Note: the PDK is modified. The flow below ran on IHP SG13G2 with a modified .lib file, in which the cells' delays, pin capacitances and power were randomly rescaled. The results are therefore not those of the original IHP SG13G2. The other PDK files (.lef, .gds, wire RC) are unchanged.

**src/rtl/ieee754_pkg.sv**
```systemverilog
// Shared definitions for the IEEE-754 normaliser: default widths, a
// constant clog2 helper and the canonical pipeline payload layout.
package ieee754_pkg;

    localparam int FP32_MANT_W   = 23;
    localparam int FP32_PROD_W   = 48;
    localparam int DEFAULT_TAG_W = 8;

    // Ceiling log2, usable in parameter and width expressions.
    function automatic int clog2(input int value);
        int result;
        result = 0;
        for (int v = value - 1; v > 0; v = v >> 1) begin
            result = result + 1;
        end
        return result;
    endfunction

    // Payload carried between shift layers at the FP32 product width.
    // Modules built with other widths declare the same layout locally.
    typedef struct packed {
        logic [FP32_PROD_W-1:0]        src;
        logic [clog2(FP32_PROD_W)-1:0] shifted;
        logic                          zero;
        logic                          sticky;
        logic [DEFAULT_TAG_W-1:0]      tag;
    } norm_payload_t;

endpackage

```
**src/rtl/ieee754_norm_stage.sv**
```systemverilog
// One registered shift layer of the leading-one normaliser. It shifts
// left by 2^CNT_BIT when the top 2^CNT_BIT bits are zero, records that
// decision in count bit CNT_BIT, and advances only while en is high.
// With IEEE754_NORMALIZE_STICKY_EN defined it also folds into sticky
// every bit that the remaining smaller layers can no longer lift above
// the guard position.
module ieee754_norm_stage
    import ieee754_pkg::*;
#(
    parameter int IN_W    = FP32_PROD_W,
    parameter int MANT_W  = FP32_MANT_W,
    parameter int TAG_W   = DEFAULT_TAG_W,
    parameter int SHIFT_W = clog2(FP32_PROD_W),
    parameter int CNT_BIT = 0
) (
    input  logic               clk,
    input  logic               reset,
    input  logic               en,
    input  logic               in_valid,
    input  logic [IN_W-1:0]    in_src,
    input  logic [SHIFT_W-1:0] in_shifted,
    input  logic               in_zero,
    input  logic               in_sticky,
    input  logic [TAG_W-1:0]   in_tag,
    output logic               out_valid,
    output logic [IN_W-1:0]    out_src,
    output logic [SHIFT_W-1:0] out_shifted,
    output logic               out_zero,
    output logic               out_sticky,
    output logic [TAG_W-1:0]   out_tag
);

    localparam int SHIFT_AMT  = 1 << CNT_BIT;
    localparam int STICKY_LIM = IN_W - 1 - MANT_W - SHIFT_AMT;

    typedef struct packed {
        logic [IN_W-1:0]    src;
        logic [SHIFT_W-1:0] shifted;
        logic               zero;
        logic               sticky;
        logic [TAG_W-1:0]   tag;
    } payload_t;

    logic               do_shift;
    logic [IN_W-1:0]    next_src;
    logic [SHIFT_W-1:0] next_shifted;
    logic               spill;
    logic               valid_q;
    payload_t           stage_q;

    // Decide this layer's shift; a zero input never shifts so its count stays 0.
    always_comb begin
        do_shift              = !in_zero && (in_src[IN_W-1 -: SHIFT_AMT] == '0);
        next_src              = do_shift ? (in_src << SHIFT_AMT) : in_src;
        next_shifted          = in_shifted;
        next_shifted[CNT_BIT] = do_shift;
    end

    generate
        if (STICKY_LIM > 0) begin : g_spill
            assign spill = |next_src[STICKY_LIM-1:0];
        end else begin : g_no_spill
            assign spill = 1'b0;
        end
    endgenerate

    // Stage register: everything, bubbles included, moves only on en.
    always_ff @(posedge clk or posedge reset) begin
        if (reset) begin
            valid_q <= 1'b0;
            stage_q <= '0;
        end else if (en) begin
            valid_q         <= in_valid;
            stage_q.src     <= next_src;
            stage_q.shifted <= next_shifted;
            stage_q.zero    <= in_zero;
            stage_q.tag     <= in_tag;
`ifdef IEEE754_NORMALIZE_STICKY_EN
            stage_q.sticky  <= in_sticky | spill;
`else
            stage_q.sticky  <= 1'b0;
`endif
        end
    end

`ifndef IEEE754_NORMALIZE_STICKY_EN
    logic unused_sticky;
    assign unused_sticky = in_sticky | spill;
`endif

    assign out_valid   = valid_q;
    assign out_src     = stage_q.src;
    assign out_shifted = stage_q.shifted;
    assign out_zero    = stage_q.zero;
    assign out_sticky  = stage_q.sticky;
    assign out_tag     = stage_q.tag;

endmodule

```
**src/rtl/ieee754_normalize_pipe.sv**
```systemverilog
// Pipelined leading-one normaliser: SHIFT_W shift layers, largest first,
// with a single global advance enable for valid/ready flow control.
// Optional macro IEEE754_NORMALIZE_STICKY_EN enables guard/sticky outputs;
// without it both are tied to 0.
module ieee754_normalize_pipe
    import ieee754_pkg::*;
#(
    parameter int IN_W    = FP32_PROD_W,
    parameter int MANT_W  = FP32_MANT_W,
    parameter int TAG_W   = DEFAULT_TAG_W,
    parameter int SHIFT_W = clog2(IN_W)
) (
    input  logic               clk,
    input  logic               reset,
    input  logic               in_valid,
    output logic               in_ready,
    input  logic [IN_W-1:0]    in_src,
    input  logic [TAG_W-1:0]   in_tag,
    output logic               out_valid,
    input  logic               out_ready,
    output logic [MANT_W-1:0]  out_result,
    output logic [SHIFT_W-1:0] out_shifted,
    output logic               out_zero,
    output logic               out_guard,
    output logic               out_sticky,
    output logic [TAG_W-1:0]   out_tag
);

    logic               adv;
    logic               valid_c   [0:SHIFT_W];
    logic [IN_W-1:0]    src_c     [0:SHIFT_W];
    logic [SHIFT_W-1:0] shifted_c [0:SHIFT_W];
    logic               zero_c    [0:SHIFT_W];
    logic               sticky_c  [0:SHIFT_W];
    logic [TAG_W-1:0]   tag_c     [0:SHIFT_W];

    // The pipe moves whenever the output slot is empty or being drained.
    assign adv      = !valid_c[SHIFT_W] || out_ready;
    assign in_ready = adv;

    assign valid_c[0]   = in_valid;
    assign src_c[0]     = in_src;
    assign shifted_c[0] = '0;
    assign zero_c[0]    = ~|in_src;
    assign sticky_c[0]  = 1'b0;
    assign tag_c[0]     = in_tag;

    generate
        for (genvar k = 0; k < SHIFT_W; k++) begin : g_stage
            ieee754_norm_stage #(
                .IN_W    (IN_W),
                .MANT_W  (MANT_W),
                .TAG_W   (TAG_W),
                .SHIFT_W (SHIFT_W),
                .CNT_BIT (SHIFT_W - 1 - k)
            ) u_stage (
                .clk         (clk),
                .reset       (reset),
                .en          (adv),
                .in_valid    (valid_c[k]),
                .in_src      (src_c[k]),
                .in_shifted  (shifted_c[k]),
                .in_zero     (zero_c[k]),
                .in_sticky   (sticky_c[k]),
                .in_tag      (tag_c[k]),
                .out_valid   (valid_c[k+1]),
                .out_src     (src_c[k+1]),
                .out_shifted (shifted_c[k+1]),
                .out_zero    (zero_c[k+1]),
                .out_sticky  (sticky_c[k+1]),
                .out_tag     (tag_c[k+1])
            );
        end
    endgenerate

    assign out_valid   = valid_c[SHIFT_W];
    assign out_result  = src_c[SHIFT_W][IN_W-2 -: MANT_W];
    assign out_shifted = shifted_c[SHIFT_W];
    assign out_zero    = zero_c[SHIFT_W];
    assign out_tag     = tag_c[SHIFT_W];

`ifdef IEEE754_NORMALIZE_STICKY_EN
    assign out_guard  = src_c[SHIFT_W][IN_W-2-MANT_W];
    assign out_sticky = sticky_c[SHIFT_W];
`else
    assign out_guard  = 1'b0;
    assign out_sticky = 1'b0;
`endif

    logic unused_final;
    assign unused_final = ^{src_c[SHIFT_W], sticky_c[SHIFT_W]};

endmodule

```
**config.mk**
```make
export PLATFORM = ihp-sg13g2
export DESIGN_NAME = ieee754_normalize_pipe
export DESIGN_NICKNAME = d
export VERILOG_FILES = /design/src/rtl/ieee754_pkg.sv /design/src/rtl/ieee754_norm_stage.sv /design/src/rtl/ieee754_normalize_pipe.sv
export SDC_FILE = /design/constraint.sdc
export NUM_CORES = 1
export LEC_CHECK = 0
export BUFFER_PORTS_ARGS = -buffer_cell sg13g2_buf_1
export CAP_MARGIN = 20
export CORE_ASPECT_RATIO = 1.25
export CORE_UTILIZATION = 40
export CTS_CLUSTER_DIAMETER = 100
export DETAILED_ROUTE_END_ITERATION = 6
export LIB_FILES = /design/modified/sg13g2_stdcell_typ_1p20V_25C.lib
export SLEW_MARGIN = 5
export SYNTH_ARGS = -nofsm -noshare
export SYNTH_HDL_FRONTEND = slang
export SYNTH_SLANG_ARGS = --single-unit
```
**constraint.sdc**
```tcl
create_clock -name clk -period 8.5 [get_ports clk]
set_input_delay 0.85 -clock clk [delete_from_list [all_inputs] [get_ports clk]]
set_output_delay 0.85 -clock clk [all_outputs]
set_load 0.005 [all_outputs]
```
**ihp-sg13g2_excerpts/config.mk**
```make
# Excerpt of ihp-sg13g2/config.mk
# The design's config.mk overrides what is set with ?=.
export DONT_USE_CELLS += \
sg13g2_lgcp_1 \
sg13g2_sighold \
sg13g2_slgcp_1 \
sg13g2_dfrbp_2
export CORE_MARGIN ?= 17.5
export PLACE_DENSITY ?= 0.65
export MIN_ROUTING_LAYER    ?= Metal2
export MAX_ROUTING_LAYER    ?= Metal5
```
**ihp-sg13g2_excerpts/tech.lef**
```lef
# Excerpt of ihp-sg13g2/lef/sg13g2_tech.lef
LAYER Metal2
  TYPE ROUTING ;
  DIRECTION VERTICAL ;
  PITCH 0.48 ;
  WIDTH 0.20 ;
END Metal2
LAYER Metal3
  TYPE ROUTING ;
  DIRECTION HORIZONTAL ;
  PITCH 0.42 ;
  WIDTH 0.20 ;
END Metal3
LAYER Metal4
  TYPE ROUTING ;
  DIRECTION VERTICAL ;
  PITCH 0.48 ;
  WIDTH 0.20 ;
END Metal4
LAYER Metal5
  TYPE ROUTING ;
  DIRECTION HORIZONTAL ;
  PITCH 0.42 ;
  WIDTH 0.20 ;
END Metal5
# Excerpt of ihp-sg13g2/lef/sg13g2_stdcell.lef
SITE CoreSite
  CLASS CORE ;
  SIZE 0.48 BY 3.78 ;
END CoreSite
```
**ihp-sg13g2_excerpts/setRC.tcl**
```tcl
# Excerpt of ihp-sg13g2/setRC.tcl
# Resistance in kohm and capacitance in pF, per um of wire. Final timing uses extracted values instead.
set_layer_rc -layer Metal2 -resistance 2.53519E-03 -capacitance 1.69121E-04
set_layer_rc -layer Metal3 -resistance 1.54329E-03 -capacitance 1.82832E-04
set_layer_rc -layer Metal4 -resistance 6.31424E-04 -capacitance 1.66454E-04
set_layer_rc -layer Metal5 -resistance 6.84051E-04 -capacitance 8.57431E-05
set_wire_rc -signal -resistance 2.07259E-03 -capacitance 1.73072E-04
set_wire_rc -clock -resistance 2.48603E-03 -capacitance 1.44812E-04
```
**ihp-sg13g2_excerpts/modified/cells.lib**
```liberty
/* modified .lib: these are not the original PDK's values */
/* An excerpt, not the whole library; the values are the modified ones that the flow read. It holds,
   for a selection of cell families, the type with the most total area after synthesis of the first
   run. Some cells of the worst setup path after synthesis of the first run are included. Some of
   that path's arcs have their delay table, with only the index points near the path's slews and
   loads. Further tables are examples, with their first few index points only. Other cells,
   attributes and tables are omitted. */
/* /design/modified/sg13g2_stdcell_typ_1p20V_25C.lib (modified) */
library (sg13g2_stdcell_typ_1p20V_25C) {
  delay_model : table_lookup;
  capacitive_load_unit (1,pf);
  leakage_power_unit : "1pW";
  time_unit : "1ns";
  voltage_unit : "1V";
  nom_voltage : 1.2;
  power_lut_template (POWER_7x7ds1) {
    variable_1 : input_transition_time;
    variable_2 : total_output_net_capacitance;
  }
  lu_table_template (TIMING_DELAY_7x7ds1) {
    variable_1 : input_net_transition;
    variable_2 : total_output_net_capacitance;
  }
  power_lut_template (passive_POWER_7x1ds1) {
    variable_1 : input_transition_time;
  }
  cell (sg13g2_a21oi_1) {
    area : 9.072;
    cell_leakage_power : 73.2653;
    pin (Y) {
      direction : "output";
      function : "!((A1*A2)+B1)";
      timing () {
        related_pin : "A1";
        timing_sense : negative_unate;
        timing_type : combinational;
        cell_rise (TIMING_DELAY_7x7ds1) {
          index_1 ("0.0186, 0.0966");
          index_2 ("0.001, 0.0234, 0.039");
          values ( \
            "0.0947586, 0.36098, 0.542847", \
            "0.146749, 0.426547, 0.60927" \
          );
        }
      }
    }
    pin (A1) {
      direction : "input";
      capacitance : 0.00337559;
      rise_capacitance : 0.00334423;
      fall_capacitance : 0.00340695;
    }
    pin (A2) {
      direction : "input";
      capacitance : 0.00341543;
      rise_capacitance : 0.00346732;
      fall_capacitance : 0.00336354;
    }
    pin (B1) {
      direction : "input";
      capacitance : 0.00322368;
      rise_capacitance : 0.00330266;
      fall_capacitance : 0.00314472;
    }
  }
  cell (sg13g2_and2_1) {
    area : 9.072;
    cell_leakage_power : 148.619;
    pin (X) {
      direction : "output";
      function : "(A*B)";
      timing () {
        related_pin : "A";
        timing_sense : positive_unate;
        timing_type : combinational;
        cell_rise (TIMING_DELAY_7x7ds1) {
          index_1 ("0.0186, 0.0966");
          index_2 ("0.001, 0.0234, 0.039");
          values ( \
            "0.0755791, 0.153993, 0.203815", \
            "0.112275, 0.191799, 0.241534" \
          );
        }
      }
    }
    pin (A) {
      direction : "input";
      capacitance : 0.0032799;
      rise_capacitance : 0.00328224;
      fall_capacitance : 0.00327755;
    }
    pin (B) {
      direction : "input";
      capacitance : 0.00327159;
      rise_capacitance : 0.00334045;
      fall_capacitance : 0.00320273;
    }
  }
  cell (sg13g2_buf_1) {
    area : 7.2576;
    cell_leakage_power : 83.8409;
    pin (X) {
      direction : "output";
      function : "A";
      timing () {
        related_pin : "A";
        timing_sense : positive_unate;
        timing_type : combinational;
        cell_rise (TIMING_DELAY_7x7ds1) {
          index_1 ("0.0186, 0.0966, 0.174, 0.3294");
          index_2 ("0.0234, 0.039, 0.0648");
          values ( \
            "0.121081, 0.166836, 0.24236", \
            "0.156689, 0.202519, 0.277925", \
            "0.179318, 0.22506, 0.300593", \
            "0.212839, 0.258495, 0.333687" \
          );
        }
      }
    }
    pin (A) {
      direction : "input";
      capacitance : 0.00228602;
      rise_capacitance : 0.00231566;
      fall_capacitance : 0.00225639;
    }
  }
  cell (sg13g2_buf_2) {
    area : 9.072;
    pin (X) {
      direction : "output";
      function : "A";
      timing () {
        related_pin : "A";
        timing_sense : positive_unate;
        timing_type : combinational;
        cell_fall (TIMING_DELAY_7x7ds1) {
          index_1 ("0.0186, 0.0966");
          index_2 ("0.001, 0.0468");
          values ( \
            "0.0641001, 0.128696", \
            "0.102195, 0.168156" \
          );
        }
      }
    }
    pin (A) {
      direction : "input";
      capacitance : 0.00264545;
      rise_capacitance : 0.00268963;
      fall_capacitance : 0.00260128;
    }
  }
  cell (sg13g2_dfrbpq_1) {
    area : 48.9888;
    cell_leakage_power : 387.992;
    pin (Q) {
      direction : "output";
      function : "IQ";
      timing () {
        related_pin : "CLK";
        timing_sense : non_unate;
        timing_type : rising_edge;
        cell_rise (TIMING_DELAY_7x7ds1) {
          index_1 ("0.0186, 0.0966, 0.174");
          index_2 ("0.001, 0.0234");
          values ( \
            "0.256352, 0.363352", \
            "0.317968, 0.425911", \
            "0.360065, 0.46781" \
          );
        }
      }
    }
    pin (CLK) {
      direction : "input";
      capacitance : 0.00301895;
      rise_capacitance : 0.00323659;
      fall_capacitance : 0.00276504;
      internal_power () {
        rise_power (passive_POWER_7x1ds1) {
          index_1 ("0.0186, 0.0966, 0.174");
          values ( \
            "0.00806416, 0.00778216, 0.00780144" \
          );
        }
      }
    }
    pin (D) {
      direction : "input";
      capacitance : 0.00154739;
      rise_capacitance : 0.00153639;
      fall_capacitance : 0.00155839;
    }
    pin (RESET_B) {
      direction : "input";
      capacitance : 0.00554446;
      rise_capacitance : 0.00555528;
      fall_capacitance : 0.00553543;
    }
    ff (IQ,IQN) {
      clear : "RESET_B'";
      clocked_on : "CLK";
      next_state : "D";
    }
  }
  cell (sg13g2_inv_1) {
    area : 5.4432;
    cell_leakage_power : 64.8933;
    pin (Y) {
      direction : "output";
      function : "!(A)";
    }
    pin (A) {
      direction : "input";
      capacitance : 0.00326889;
      rise_capacitance : 0.00332789;
      fall_capacitance : 0.00320991;
    }
  }
  cell (sg13g2_inv_2) {
    area : 7.2576;
    pin (Y) {
      direction : "output";
      function : "!(A)";
      timing () {
        related_pin : "A";
        timing_sense : negative_unate;
        timing_type : combinational;
        cell_rise (TIMING_DELAY_7x7ds1) {
          index_1 ("0.0186, 0.0966");
          index_2 ("0.001, 0.0468");
          values ( \
            "0.0234252, 0.110436", \
            "0.0440992, 0.165998" \
          );
        }
      }
    }
    pin (A) {
      direction : "input";
      capacitance : 0.00646936;
      rise_capacitance : 0.0065851;
      fall_capacitance : 0.00635362;
    }
  }
  cell (sg13g2_mux2_1) {
    area : 18.144;
    cell_leakage_power : 315.314;
    pin (X) {
      direction : "output";
      function : "(!S*A0)+(S*A1)";
      timing () {
        related_pin : "A0";
        timing_sense : positive_unate;
        timing_type : combinational;
        cell_rise (TIMING_DELAY_7x7ds1) {
          index_1 ("0.0186, 0.0966");
          index_2 ("0.001, 0.0234");
          values ( \
            "0.117421, 0.222382", \
            "0.170204, 0.27566" \
          );
        }
      }
      internal_power () {
        related_pin : "S";
        rise_power (POWER_7x7ds1) {
          index_1 ("0.0186, 0.0966");
          index_2 ("0.001, 0.0234, 0.039");
          values ( \
            "0.00680758, 0.00709303, 0.00711365", \
            "0.00673907, 0.00701005, 0.00705385" \
          );
        }
      }
    }
    pin (A0) {
      direction : "input";
      capacitance : 0.00269713;
      rise_capacitance : 0.00273832;
      fall_capacitance : 0.00265594;
    }
    pin (A1) {
      direction : "input";
      capacitance : 0.00279807;
      rise_capacitance : 0.00283909;
      fall_capacitance : 0.00275705;
    }
    pin (S) {
      direction : "input";
      capacitance : 0.0048988;
      rise_capacitance : 0.00494369;
      fall_capacitance : 0.00485391;
    }
  }
  cell (sg13g2_nand2_1) {
    area : 7.2576;
    cell_leakage_power : 87.7452;
    pin (Y) {
      direction : "output";
      function : "!(A*B)";
      timing () {
        related_pin : "A";
        timing_sense : negative_unate;
        timing_type : combinational;
        cell_rise (TIMING_DELAY_7x7ds1) {
          index_1 ("0.0186, 0.0966");
          index_2 ("0.001, 0.0234");
          values ( \
            "0.0336226, 0.128553", \
            "0.0646843, 0.191679" \
          );
        }
      }
    }
    pin (A) {
      direction : "input";
      capacitance : 0.0031168;
      rise_capacitance : 0.00316185;
      fall_capacitance : 0.00307176;
    }
    pin (B) {
      direction : "input";
      capacitance : 0.00321637;
      rise_capacitance : 0.00334371;
      fall_capacitance : 0.00308902;
    }
  }
  cell (sg13g2_nor2b_1) {
    area : 9.072;
    cell_leakage_power : 95.0883;
    pin (Y) {
      direction : "output";
      function : "!(A+!B_N)";
      timing () {
        related_pin : "A";
        timing_sense : negative_unate;
        timing_type : combinational;
        cell_fall (TIMING_DELAY_7x7ds1) {
          index_1 ("0.0186, 0.0966");
          index_2 ("0.001, 0.0234");
          values ( \
            "0.0336719, 0.113517", \
            "0.066342, 0.184474" \
          );
        }
      }
    }
    pin (A) {
      direction : "input";
      capacitance : 0.00263113;
      rise_capacitance : 0.00269764;
      fall_capacitance : 0.00256462;
    }
    pin (B_N) {
      direction : "input";
      capacitance : 0.00203934;
      rise_capacitance : 0.00206652;
      fall_capacitance : 0.00201217;
    }
  }
  cell (sg13g2_o21ai_1) {
    area : 9.072;
    cell_leakage_power : 98.7792;
    pin (Y) {
      direction : "output";
      function : "!((A1+A2)*B1)";
      timing () {
        related_pin : "A1";
        timing_sense : negative_unate;
        timing_type : combinational;
        cell_rise (TIMING_DELAY_7x7ds1) {
          index_1 ("0.0186, 0.0966, 0.174");
          index_2 ("0.001, 0.0234");
          values ( \
            "0.124325, 0.415946", \
            "0.177348, 0.47622", \
            "0.211824, 0.527803" \
          );
        }
      }
      internal_power () {
        related_pin : "B1";
        rise_power (POWER_7x7ds1) {
          index_1 ("0.0186, 0.0966, 0.174");
          index_2 ("0.001, 0.0234, 0.039");
          values ( \
            "0.00215767, 0.00281199, 0.00280227", \
            "0.00196227, 0.00251127, 0.00256092", \
            "0.00215119, 0.00232698, 0.0025007" \
          );
        }
      }
    }
    pin (A1) {
      direction : "input";
      capacitance : 0.00418072;
      rise_capacitance : 0.00429558;
      fall_capacitance : 0.00406586;
    }
    pin (A2) {
      direction : "input";
      capacitance : 0.00414234;
      rise_capacitance : 0.00437415;
      fall_capacitance : 0.00391054;
    }
    pin (B1) {
      direction : "input";
      capacitance : 0.00397994;
      rise_capacitance : 0.00409153;
      fall_capacitance : 0.00386835;
    }
  }
  cell (sg13g2_or4_1) {
    area : 14.5152;
    cell_leakage_power : 93.0817;
    pin (X) {
      direction : "output";
      function : "(A+B+C+D)";
      timing () {
        related_pin : "A";
        timing_sense : positive_unate;
        timing_type : combinational;
        cell_rise (TIMING_DELAY_7x7ds1) {
          index_1 ("0.0186, 0.0966");
          index_2 ("0.001, 0.0234, 0.039");
          values ( \
            "0.077007, 0.156398, 0.206769", \
            "0.126118, 0.205335, 0.255723" \
          );
        }
      }
    }
    pin (A) {
      direction : "input";
      capacitance : 0.00235494;
      rise_capacitance : 0.00236693;
      fall_capacitance : 0.00234296;
    }
    pin (B) {
      direction : "input";
      capacitance : 0.00227241;
      rise_capacitance : 0.00230435;
      fall_capacitance : 0.00224047;
    }
    pin (C) {
      direction : "input";
      capacitance : 0.00224259;
      rise_capacitance : 0.00228899;
      fall_capacitance : 0.00219621;
    }
    pin (D) {
      direction : "input";
      capacitance : 0.00216788;
      rise_capacitance : 0.00226278;
      fall_capacitance : 0.00207299;
    }
  }
  cell (sg13g2_tielo) {
    area : 7.2576;
    cell_leakage_power : 52.0632;
    pin (L_LO) {
      direction : "output";
      function : "0";
    }
  }
}
```
The following results are with the modified .lib, not the original.
# --- Use of the excerpt's cells after synthesis of the first run ---
synth_cells_by_type:
  columns: ["lib_cell", "count", "total_area_um2"]
  rows:
  - ["dfrbpq_1", 274, 13422.9]
  - ["mux2_1", 151, 2739.7]
  - ["o21ai_1", 149, 1351.7]
  - ["nand2_1", 145, 1052.4]
  - ["a21oi_1", 95, 861.8]
  - ["nor2b_1", 48, 435.5]
  - ["buf_1", 58, 420.9]
  - ["and2_1", 21, 190.5]
  - ["inv_1", 33, 179.6]
  - ["buf_2", 19, 172.4]
  - ["or4_1", 4, 58.1]
  - ["inv_2", 1, 7.3]
  - ["tielo", 1, 7.3]
  - ["types not in the excerpt (17)", 139, 1565.2]
  - ["total", 1138, 22465.3]

# --- Slew, load and delay along the worst setup path after synthesis of the first run ---
# No wires, ideal clock.
synth_launch:
  kind: "input-to-output"
  input_arrival_ns: 0.8500
synth_path_arcs:
  columns: ["lib_cell", "pins", "edges", "in_slew_ns", "load_pF", "cell_delay_ns", "t_out_ns"]
  rows:
  - ["nor2b_1", "A -> Y", "rise -> fall", 0.0000, 0.0026, 0.0309, 0.8809]
  - ["buf_2", "A -> X", "fall -> fall", 0.0362, 0.0157, 0.0936, 0.9745]
  - ["inv_2", "A -> Y", "fall -> rise", 0.0394, 0.0120, 0.0520, 1.0265]
  - ["buf_1", "A -> X", "rise -> rise", 0.0461, 0.0304, 0.1540, 1.1805]
  - ["buf_1", "A -> X", "rise -> rise", 0.1384, 0.0468, 0.2375, 1.4180]
synth_capture:
  t_arrival_ns: 1.4180
  required_time_ns: 7.6500
  slack_ns: 6.2320

The following results are with the modified .lib, not the original.
==> flow_summary_export.csv, run 1 <==
group,metric,value,unit
clocking,clk_latency,0.32,ns
die,ioPinCount,102,
timing,finalSetupViolCount,0,
worst_setup_path,worst_setup_path_start_kind,"primary input",
clocking,ctsHoldBuffers,0,
route,route.metal3.wl,16.0,mm
synthesis,synth_cells,1138,
route,drtAntennaViolNets,0,
timing,final.hold.worst_slack,0.492,ns
die,height_of_the_die,300,µm
worst_setup_path,cp-end-kind,"flop",
power,seq_power_share,0.514,
clocking,clock_slew_at_reported_path_ffs,0.03,ns
global_route,grtUsageTotal,0.0660,
timing,min_period,2.94,ns
clocking,cts.htree.levels,3,
global_route,grt_first_pass_wirelength,58.3,mm
clocking,cts_tree,"built",
timing,max-slew-margin-rel,0.751,
route,routed-wl-metal4,1.34,mm
route,drtIter0Drc,504,
timing,finalClockSkew,0.00859,ns
clocking,cts-root-to-sink-buffers,3,
power,cell_internal_pwr,2830,µW
route,wl_metal2,19.8,mm
die,die_x,247,µm
placement,buffers_on_ports,99,
timing,timing.fmax,340,MHz
route,detailedRoute.firstPassIterationCount,4,
timing,number_of_max_fanout_violations_in_the_final_report,0,
clocking,numCtsBuffers,44,
clocking,post_cts_resized,0,
global_route,via_count_of_the_first_global_routing_pass,8961,
placement,routabilityCongestion,0.549,
synthesis,dominant_register_cell_in_the_synthesized_netlist,"sg13g2_dfrbpq_1",
die,die-area,0.0741,mm²
die,floorplan.initialDensity,0.407,
timing,setup_tns,0,ns
worst_setup_path,worst_ep_required_time,8.55,ns
power,power_frac_comb,0.220,
timing,final-max-slew-violation-count,0,
worst_setup_path,cp.arrival,2.99,ns
power,finalPower,3890,µW
final_layout,regArea,0.0134,mm²
clocking,cts.sinks,274,
power,vdd.ir_drop.worst,2.79,mV
timing,min_period_over_period,0.346,
final_layout,fillers,3163,
worst_setup_path,crit_type,"primary input to flop",
route,via_per_inst,6.43,
final_layout,insertedDiodeCount,0,
global_route,globalRoute.totalOverflow,0,
final_layout,multiInputGateArea,0.00803,mm²
global_route,grt_antenna_before_repair,0,
placement,detail_placement_hpwl,29.5,mm
synthesis,yosys_register_bits,274,
power,power_density,152,mW/mm²
die,core,0.0552,mm²
timing,grt_setup_unrepaired,"no",
worst_setup_path,crit_fanout,8,
synthesis,synth-warning-count,1,
power,power_share_of_the_clock_group,0.267,
global_route,grt_max_degree,9,
clocking,cts-root-buf,"sg13g2_buf_8",
timing,timing.final.hold_violations,0,
die,tapcells,0,
worst_hold_path,worstHoldPathType,"flop to flop",
synthesis,post_synth.cell_area_avg,19.7,µm²
timing,tightestPinTransition,0.624,ns
synthesis,yosys.cell_types.count,30,
run_status,run_status,"finished clean",
route,detailed_route_wire_length_per_cell,27.4,µm
route,detail_route.drc_violations,0,
route,detailroute.via_count,8713,
power,power.share.switching,0.273,
power,switchingPower,1060,µW
clocking,post-cts-setup-buffer-count,0,
route,detail_route.wirelength,37.2,mm
final_layout,nNetsFinal,1411,
synthesis,cell_area_after_synthesis,0.0225,mm²
synthesis,synth_seq_area_share,0.597,
final_layout,layout-drive-gt1-share,0.0487,
final_layout,utilization,0.463,
die,rows,69,
final_layout,areaGrowthSynthToFinish,13.9,%
job,timing.max_cap.violations,0,
power,p_leak,1.79,µW
[critical path: stages]
cell	delay [ns]
sg13g2_buf_1	0.05
sg13g2_nor2b_1	0.29
sg13g2_buf_1	0.30
sg13g2_buf_1	0.24
sg13g2_buf_1	0.20
sg13g2_buf_1	0.20
sg13g2_buf_1	0.18
sg13g2_buf_1	0.22
sg13g2_buf_1	0.21
sg13g2_nand2_1	0.14
sg13g2_o21ai_1	0.11
[placed cells by master, fill, tap and decap left out, drive strengths merged]
cell type / synthesis / routed
a21o: 2 / 2
a21oi: 95 / 95
a22oi: 16 / 16
and2: 21 / 21
and3: 1 / 1
and4: 1 / 1
buf: 90 / 306
dfrbpq: 274 / 274
inv: 34 / 34
mux2: 151 / 151
nand2: 145 / 145
nand2b: 10 / 10
nand3: 46 / 46
nand4: 2 / 2
nor2: 5 / 5
nor2b: 48 / 48
nor3: 21 / 21
nor4: 15 / 15
o21ai: 149 / 149
or2: 7 / 7
or4: 4 / 4
tielo: 1 / 2
[state kept, by name, summed over array words and instances, names as in the netlist]
signal,count
g_stage.u_stage.out_shifted,21
g_stage.u_stage.out_valid,6
g_stage.u_stage.out_src,193
g_stage.u_stage.out_zero,6
g_stage.u_stage.out_tag,48
[per-stage QoR]
| stage | worst slack, ns | cell area, µm² | std cells |
|---|---|---|---|
| 3_3_place_gp | 5.26 | 23500 | 1305 |
| 4_1_cts | 5.50 | 25600 | 1355 |
| 5_1_grt | 5.30 | 25600 | 1355 |
| 2_1_floorplan | 0.0426 | 22500 | 1139 |
| 3_5_place_dp | 5.15 | 23500 | 1305 |
| 6_report | 5.56 | 25600 | 1355 |
[final timing paths]
check,start,endpoint,slack (ns),cells past startpoint
worst min-delay path,g_stage[4].u_stage.out_valid,g_stage[5].u_stage.out_valid,0.49,1
worst min register to register,g_stage[4].u_stage.out_valid,g_stage[5].u_stage.out_valid,0.49,1
worst max-delay path,out_ready,g_stage[4].u_stage.out_src[34],5.56,11
worst max register to register,g_stage[5].u_stage.out_valid,g_stage[4].u_stage.out_src[34],5.78,10
max in group asynchronous,reset,g_stage[0].u_stage.out_src[21],6.09,7
min in group asynchronous,reset,g_stage[0].u_stage.out_tag[5],1.02,2
[kinds of logic (layout without fill, tap and decap cells)]
group / Yosys count / after routing / share of synthesized area
AOI/OAI and AO/OA: 262 / 262 / 0.107
buffers and inverters: 124 / 340 / 0.0447
muxes: 151 / 151 / 0.122
other: 1 / 2 / 0.000323
and+or+nand+nor: 326 / 326 / 0.128
DFF: 274 / 274 / 0.597
[layout make-up]
class,count,share of cell area
multi-input combinational,739,0.314
clock buffer,50,0.0810
timing repair buffer,256,0.0726
tie,2,0.000567
sequential,274,0.525
inverter,34,0.00730
[synth_stat cells (2+ instances only)]
master,instances,area share
sg13g2_nand4_1,2,0.00097
sg13g2_buf_2,19,0.0077
sg13g2_a21oi_1,95,0.038
sg13g2_nor2b_1,48,0.019
sg13g2_a22oi_1,16,0.0077
sg13g2_nor3_1,19,0.0077
sg13g2_buf_8,4,0.0042
sg13g2_a21o_1,2,0.0011
sg13g2_buf_4,9,0.0058
sg13g2_and2_1,21,0.0085
sg13g2_inv_1,33,0.0080
sg13g2_nand2_1,145,0.047
sg13g2_nand2b_1,10,0.0040
sg13g2_nor2_1,4,0.0013
sg13g2_nor3_2,2,0.0015
sg13g2_dfrbpq_1,274,0.60
sg13g2_nor4_1,5,0.0024
sg13g2_nand3_1,46,0.019
sg13g2_buf_1,58,0.019
sg13g2_o21ai_1,149,0.060
sg13g2_or4_1,4,0.0026
sg13g2_nor4_2,10,0.0097
sg13g2_mux2_1,151,0.12
sg13g2_or2_1,6,0.0024
[power groups by stage]
stage / registers [µW] / logic, µW / clock network (µW)
5_1_grt: 2060 / 969 / 1100
2_1_floorplan: 1960 / 665 / 0
6_report: 2000 / 854 / 1040
3_5_place_dp: 2020 / 859 / 0
4_1_cts: 2010 / 864 / 1050
3_3_place_gp: 2020 / 847 / 0
[metal layers]
layer,part of all wire,GRT usage,up-vias
Metal5,0.00065,0,-
Metal4,0.036,0.00130,2
Metal3,0.43,0.100,174
Metal2,0.53,0.170,3936
Metal1,-,-,4601
(Power assumes the default switching activity.)
==> run 2: changes to the inputs <==
Clock period 8.5 ns to 2.4 ns, I/O delays scaled along.
The following results are with the modified .lib, not the original.
==> flow_summary_export.csv, run 2 (synthesis gave the netlist of run 1 again) <==
group,metric,value,unit
clocking,cts-root-to-sink-buffers,3,
worst_setup_path,crit_fanout,8,
final_layout,insertedDiodeCount,0,
worst_setup_path,r2r_start,"g_stage[0].u_stage.out_src[42]",
worst_setup_path,worst-r2r-cell-count,5,
final_layout,most-common-layout-cells,"sg13g2_dfrbpq_1 (274), sg13g2_buf_1 (267), sg13g2_mux2_1 (151)",
route,drtIter0Drc,410,
die,tapcells,0,
placement,place_worst_setup_slack,0.145,ns
die,floorplan.initialDensity,0.407,
timing,max-slew-margin-rel,0.819,
global_route,grt_max_degree,9,
placement,detail_placement_hpwl,31.0,mm
worst_setup_path,slowest_stage,"sg13g2_nor4_1",
worst_hold_path,hold_path.startpoint,"in_tag[5]",
clocking,cts_tree,"built",
final_layout,utilization,0.468,
clocking,ctsHoldBuffers,0,
worst_setup_path,critical_path.max_stage_delay,0.45,ns
route,drtAntennaViolNets,0,
power,vdd.ir_drop.worst,5.50,mV
clocking,post-cts-setup-buffer-count,0,
final_layout,layout-drive-gt1-share,0.0580,
clocking,post_cts_resized,0,
die,ioPinCount,102,
timing,final.setup.worst_slack,0.273,ns
worst_hold_path,worstHoldEndpoint,"g_stage[0].u_stage.out_tag[5]",
final_layout,multiInputGateArea,0.00803,mm²
worst_hold_path,hold-path-cell-count,2,
timing,timing.final.hold_violations,0,
die,die-area,0.0741,mm²
global_route,globalRoute.totalOverflow,0,
die,core,0.0552,mm²
worst_setup_path,worst_ep_required_time,2.45,ns
final_layout,nNetsFinal,1435,
global_route,via_count_of_the_first_global_routing_pass,9225,
timing,finalSetupViolCount,0,
route,detailroute.via_count,8798,
clocking,clk_latency,0.32,ns
power,finalPower,13800,µW
global_route,grtUsageTotal,0.0680,
die,die_x,247,µm
final_layout,areaGrowthSynthToFinish,14.9,%
final_layout,regArea,0.0134,mm²
die,height_of_the_die,300,µm
worst_setup_path,worstPathCellList,"or4_1, nor4_1, buf_1, a21oi_1, a22oi_1",
worst_setup_path,crit_type,"flop to flop",
run_status,run_status,"finished clean",
timing,final-max-slew-violation-count,0,
placement,buffers_on_ports,99,
global_route,grt_first_pass_wirelength,60.0,mm
worst_setup_path,r2r-end,"g_stage[1].u_stage.out_src[20]",
placement,routabilityCongestion,0.537,
die,rows,69,
timing,finalClockSkew,0.00660,ns
route,via_per_inst,6.38,
final_layout,largest_reg_flops,193,
worst_setup_path,cp-end-kind,"flop",
timing,grt_setup_unrepaired,"no",
clocking,cts.sinks,274,
route,detailed_route_wire_length_per_cell,27.7,µm
route,detail_route.wirelength,38.2,mm
timing,min_period_over_period,0.886,
worst_hold_path,worstHoldPathType,"primary input to flop",
timing,number_of_max_fanout_violations_in_the_final_report,0,
placement,placement.cell_area,0.0237,mm²
clocking,cts.htree.levels,3,
clocking,numCtsBuffers,44,
power,power_density,535,mW/mm²
worst_setup_path,worst_setup_path_start_kind,"flop",
final_layout,fillers,3122,
power,p_leak,1.79,µW
job,timing.max_cap.violations,0,
route,detailedRoute.firstPassIterationCount,5,
worst_setup_path,cp.arrival,2.17,ns
worst_setup_path,r2r_setup_slack,0.27,ns
timing,min_period,2.13,ns
clocking,clock_slew_at_reported_path_ffs,0.03,ns
timing,setup_tns,0,ns
route,detail_route.drc_violations,0,
final_layout,mostFrequentLayoutCell,"sg13g2_dfrbpq_1",
final_layout,post-route-cell-area,0.0258,mm²
timing,timing.fmax,470,MHz
clocking,cts-root-buf,"sg13g2_buf_8",
timing,tightestPinTransition,0.454,ns
global_route,grt_antenna_before_repair,0,
==> run 2: metal layers <==
metal	vias up	routed length (µm)	GRT usage
Metal5	-	0	0
Metal2	3976	20200	0.174
Metal1	4636	-	-
Metal3	186	16600	0.106
Metal4	0	1430	0
==> run 2: how the worst max path moves through the flow <==
| stage | start | end | slack [ns] | cells after the start |
|---|---|---|---|---|
| final | g_stage[0].u_stage.out_src[42] | g_stage[1].u_stage.out_src[20] | 0.27 | 5 |
| after global routing | g_stage[2].u_stage.out_src[45] | g_stage[3].u_stage.out_src[47] | 0.07 | 6 |
| after CTS | g_stage[0].u_stage.out_src[42] | g_stage[1].u_stage.out_src[20] | 0.29 | 5 |
| after detailed placement | in_src[34] | g_stage[0].u_stage.out_src[47] | 0.15 | 6 |
| after global placement | in_src[34] | g_stage[0].u_stage.out_src[15] | 0.17 | 6 |
| after floorplan | g_stage[2].u_stage.out_src[45] | g_stage[3].u_stage.out_src[27] | 0.78 | 6 |
==> run 2: final cells by class <==
class,count,area share
sequential,274,0.520
multi-input combinational,739,0.311
timing repair buffer,280,0.0803
tie,2,0.000562
inverter,34,0.00773
clock buffer,50,0.0803
==> run 2: power by group <==
| part | total [µW] | internal, µW | switching [µW] |
|---|---|---|---|
| sequential | 7080 | 6300 | 781 |
| clock | 3640 | 2310 | 1330 |
| combinational | 3090 | 1440 | 1650 |
==> run 2: worst max-delay path: cells and delay by family, from the launching register on <==
family | cells | cell delay [ns]
compound gates | 2 | 0.54
buf+inv | 1 | 0.27
flops | 1 | 0.31
simple gates | 2 | 0.74
==> run 2: through the flow <==
step	std cells	hold WS, ns
global placement	1329	0.475
CTS	1379	0.170
finish	1379	0.197
detailed placement	1329	0.476
global route	1379	0.171
floorplan	1139	0.439
==> run 3: changes to the inputs <==
Settings changed: PLACE_DENSITY_LB_ADDON set to 0.25.
The following results are with the modified .lib, not the original.
==> flow_summary_export.csv, run 3 (synthesis gave the netlist of run 1 again) <==
group,metric,value,unit
die,height_of_the_die,300,µm
timing,final-max-slew-violation-count,0,
power,power_share_of_the_clock_group,0.263,
route,via_per_inst,6.24,
global_route,via_count_of_the_first_global_routing_pass,9101,
worst_setup_path,cp-end-kind,"flop",
worst_setup_path,r2r_start,"g_stage[5].u_stage.out_valid",
route,detail_route.drc_violations,0,
global_route,grt_first_pass_wirelength,60.4,mm
timing,timing.fmax,499,MHz
power,p_leak,1.76,µW
timing,setup_tns,0,ns
worst_hold_path,worstHoldPathType,"primary input to flop",
die,core,0.0552,mm²
final_layout,most-common-layout-cells,"sg13g2_buf_1 (279), sg13g2_dfrbpq_1 (274), sg13g2_mux2_1 (151)",
final_layout,areaGrowthSynthToFinish,15.9,%
timing,min_period_over_period,0.835,
clocking,cts-root-buf,"sg13g2_buf_8",
final_layout,nNetsFinal,1457,
final_layout,insertedDiodeCount,0,
route,detailedRoute.firstPassIterationCount,5,
power,cell_internal_pwr,10100,µW
timing,grt_setup_unrepaired,"no",
timing,finalSetupViolCount,0,
worst_setup_path,r2r_setup_slack,0.40,ns
power,power_frac_comb,0.227,
worst_setup_path,worst_setup_path_start_kind,"flop",
placement,routabilityCongestion,0.532,
global_route,grtUsagemetal2,0.181,
timing,timing.final.hold_violations,0,
placement,detail_placement_hpwl,31.2,mm
worst_setup_path,r2r-end,"g_stage[5].u_stage.out_src[40]",
route,drtIter0Drc,474,
run_status,run_status,"finished clean",
die,ioPinCount,102,
global_route,grt_max_degree,9,
global_route,grt_antenna_before_repair,0,
placement,placement.cell_area,0.0240,mm²
final_layout,fillers,3185,
power,vdd.ir_drop.worst,14.1,mV
clocking,post_cts_resized,0,
clocking,ctsHoldBuffers,0,
final_layout,mostFrequentLayoutCell,"sg13g2_buf_1",
power,finalPower,14000,µW
die,die-area,0.0741,mm²
die,die_x,247,µm
worst_setup_path,crit_type,"flop to flop",
worst_setup_path,timing.critical_path.to,"g_stage[5].u_stage.out_src[40]",
final_layout,largest_reg_flops,193,
die,tapcells,0,
power,power.share.switching,0.274,
power,power_density,536,mW/mm²
global_route,globalRoute.totalOverflow,0,
clocking,post-cts-setup-buffer-count,0,
timing,final.setup.worst_slack,0.396,ns
clocking,clk_latency,0.33,ns
worst_setup_path,worstSetupStartpoint,"g_stage[5].u_stage.out_valid",
global_route,metal3_usage,0.102,
clocking,cts.htree.levels,3,
timing,finalClockSkew,0.0112,ns
clocking,clock_slew_at_reported_path_ffs,0.03,ns
final_layout,post-route-cell-area,0.0260,mm²
route,drtAntennaViolNets,0,
final_layout,utilization,0.472,
worst_setup_path,cp.arrival,2.10,ns
die,floorplan.initialDensity,0.407,
worst_setup_path,worst_ep_required_time,2.50,ns
job,timing.max_cap.violations,0,
global_route,grt-busiest-layer,"Metal2",
clocking,cts-root-to-sink-buffers,3,
final_layout,layout-drive-gt1-share,0.0642,
timing,min_period,2.00,ns
route,detail_route.wirelength,38.9,mm
power,switchingPower,3820,µW
timing,max-slew-margin-rel,0.783,
route,detailroute.via_count,8738,
worst_setup_path,crit_fanout,8,
power,seq_power_share,0.509,
worst_setup_path,worst-r2r-cell-count,8,
clocking,numCtsBuffers,44,
die,rows,69,
clocking,cts.sinks,274,
timing,number_of_max_fanout_violations_in_the_final_report,0,
placement,buffers_on_ports,99,
clocking,cts_tree,"built",
global_route,grtUsagemetal4,0.00165,
timing,tightestPinTransition,0.544,ns
route,detailed_route_wire_length_per_cell,27.8,µm
global_route,grtUsageTotal,0.0690,
placement,place_worst_setup_slack,0.232,ns
run 3: cell types whose count changed in the layout (fill, tap and decap cells not counted), sizes merged:
cell  before  now
buf      330  352
run 3: power groups by stage:
stage                     logic, µW  registers, µW  clock network, µW
final                          3170           7110               3670
after global routing           3590           7290               3910
after CTS                      3220           7150               3740
after detailed placement       3200           7180                  0
after global placement         3150           7160                  0
after floorplan                2360           6830                  0
run 3: layer usage:
metal | wire (µm) | share of wire
Metal3 | 16200 | 0.42
Metal2 | 21400 | 0.55
Metal4 | 1360 | 0.035
Metal5 | 0 | 0
run 3: worst min path at each step:
stage	to	startpoint	cells past startpoint
finish	g_stage[0].u_stage.out_tag[1]	in_tag[1]	2
global route	g_stage[0].u_stage.out_valid	in_valid	2
CTS	g_stage[0].u_stage.out_tag[1]	in_tag[1]	2
detailed placement	g_stage[5].u_stage.out_valid	g_stage[4].u_stage.out_valid	1
global placement	g_stage[5].u_stage.out_valid	g_stage[4].u_stage.out_valid	1
floorplan	g_stage[5].u_stage.out_valid	g_stage[4].u_stage.out_valid	1
run 3: area by class of cell:
type / count / area (µm²) / share of cell area
Multi-Input combinational cell: 739 / 8030 / 0.308
Clock buffer: 50 / 2070 / 0.0796
Inverter: 34 / 200 / 0.00766
Timing Repair Buffer: 302 / 2300 / 0.0884
Sequential cell: 274 / 13400 / 0.515
Tie cell: 2 / 14.5 / 0.000557
run 3: critical path: stages (launching register included):
cell and delay [ns]:
sg13g2_dfrbpq_1 0.28, sg13g2_nor2b_1 0.37, sg13g2_buf_8 0.19, sg13g2_buf_2 0.14, sg13g2_buf_2 0.14, sg13g2_buf_1 0.16, sg13g2_buf_1 0.20, sg13g2_buf_1 0.15
sg13g2_o21ai_1 0.15
run 3: stage by stage:
step	hold slack (ns)	instances
3_3_place_gp	0.488	1348
3_5_place_dp	0.476	1351
4_1_cts	0.166	1401
2_1_floorplan	0.439	1139
5_1_grt	0.168	1401
6_report	0.193	1401
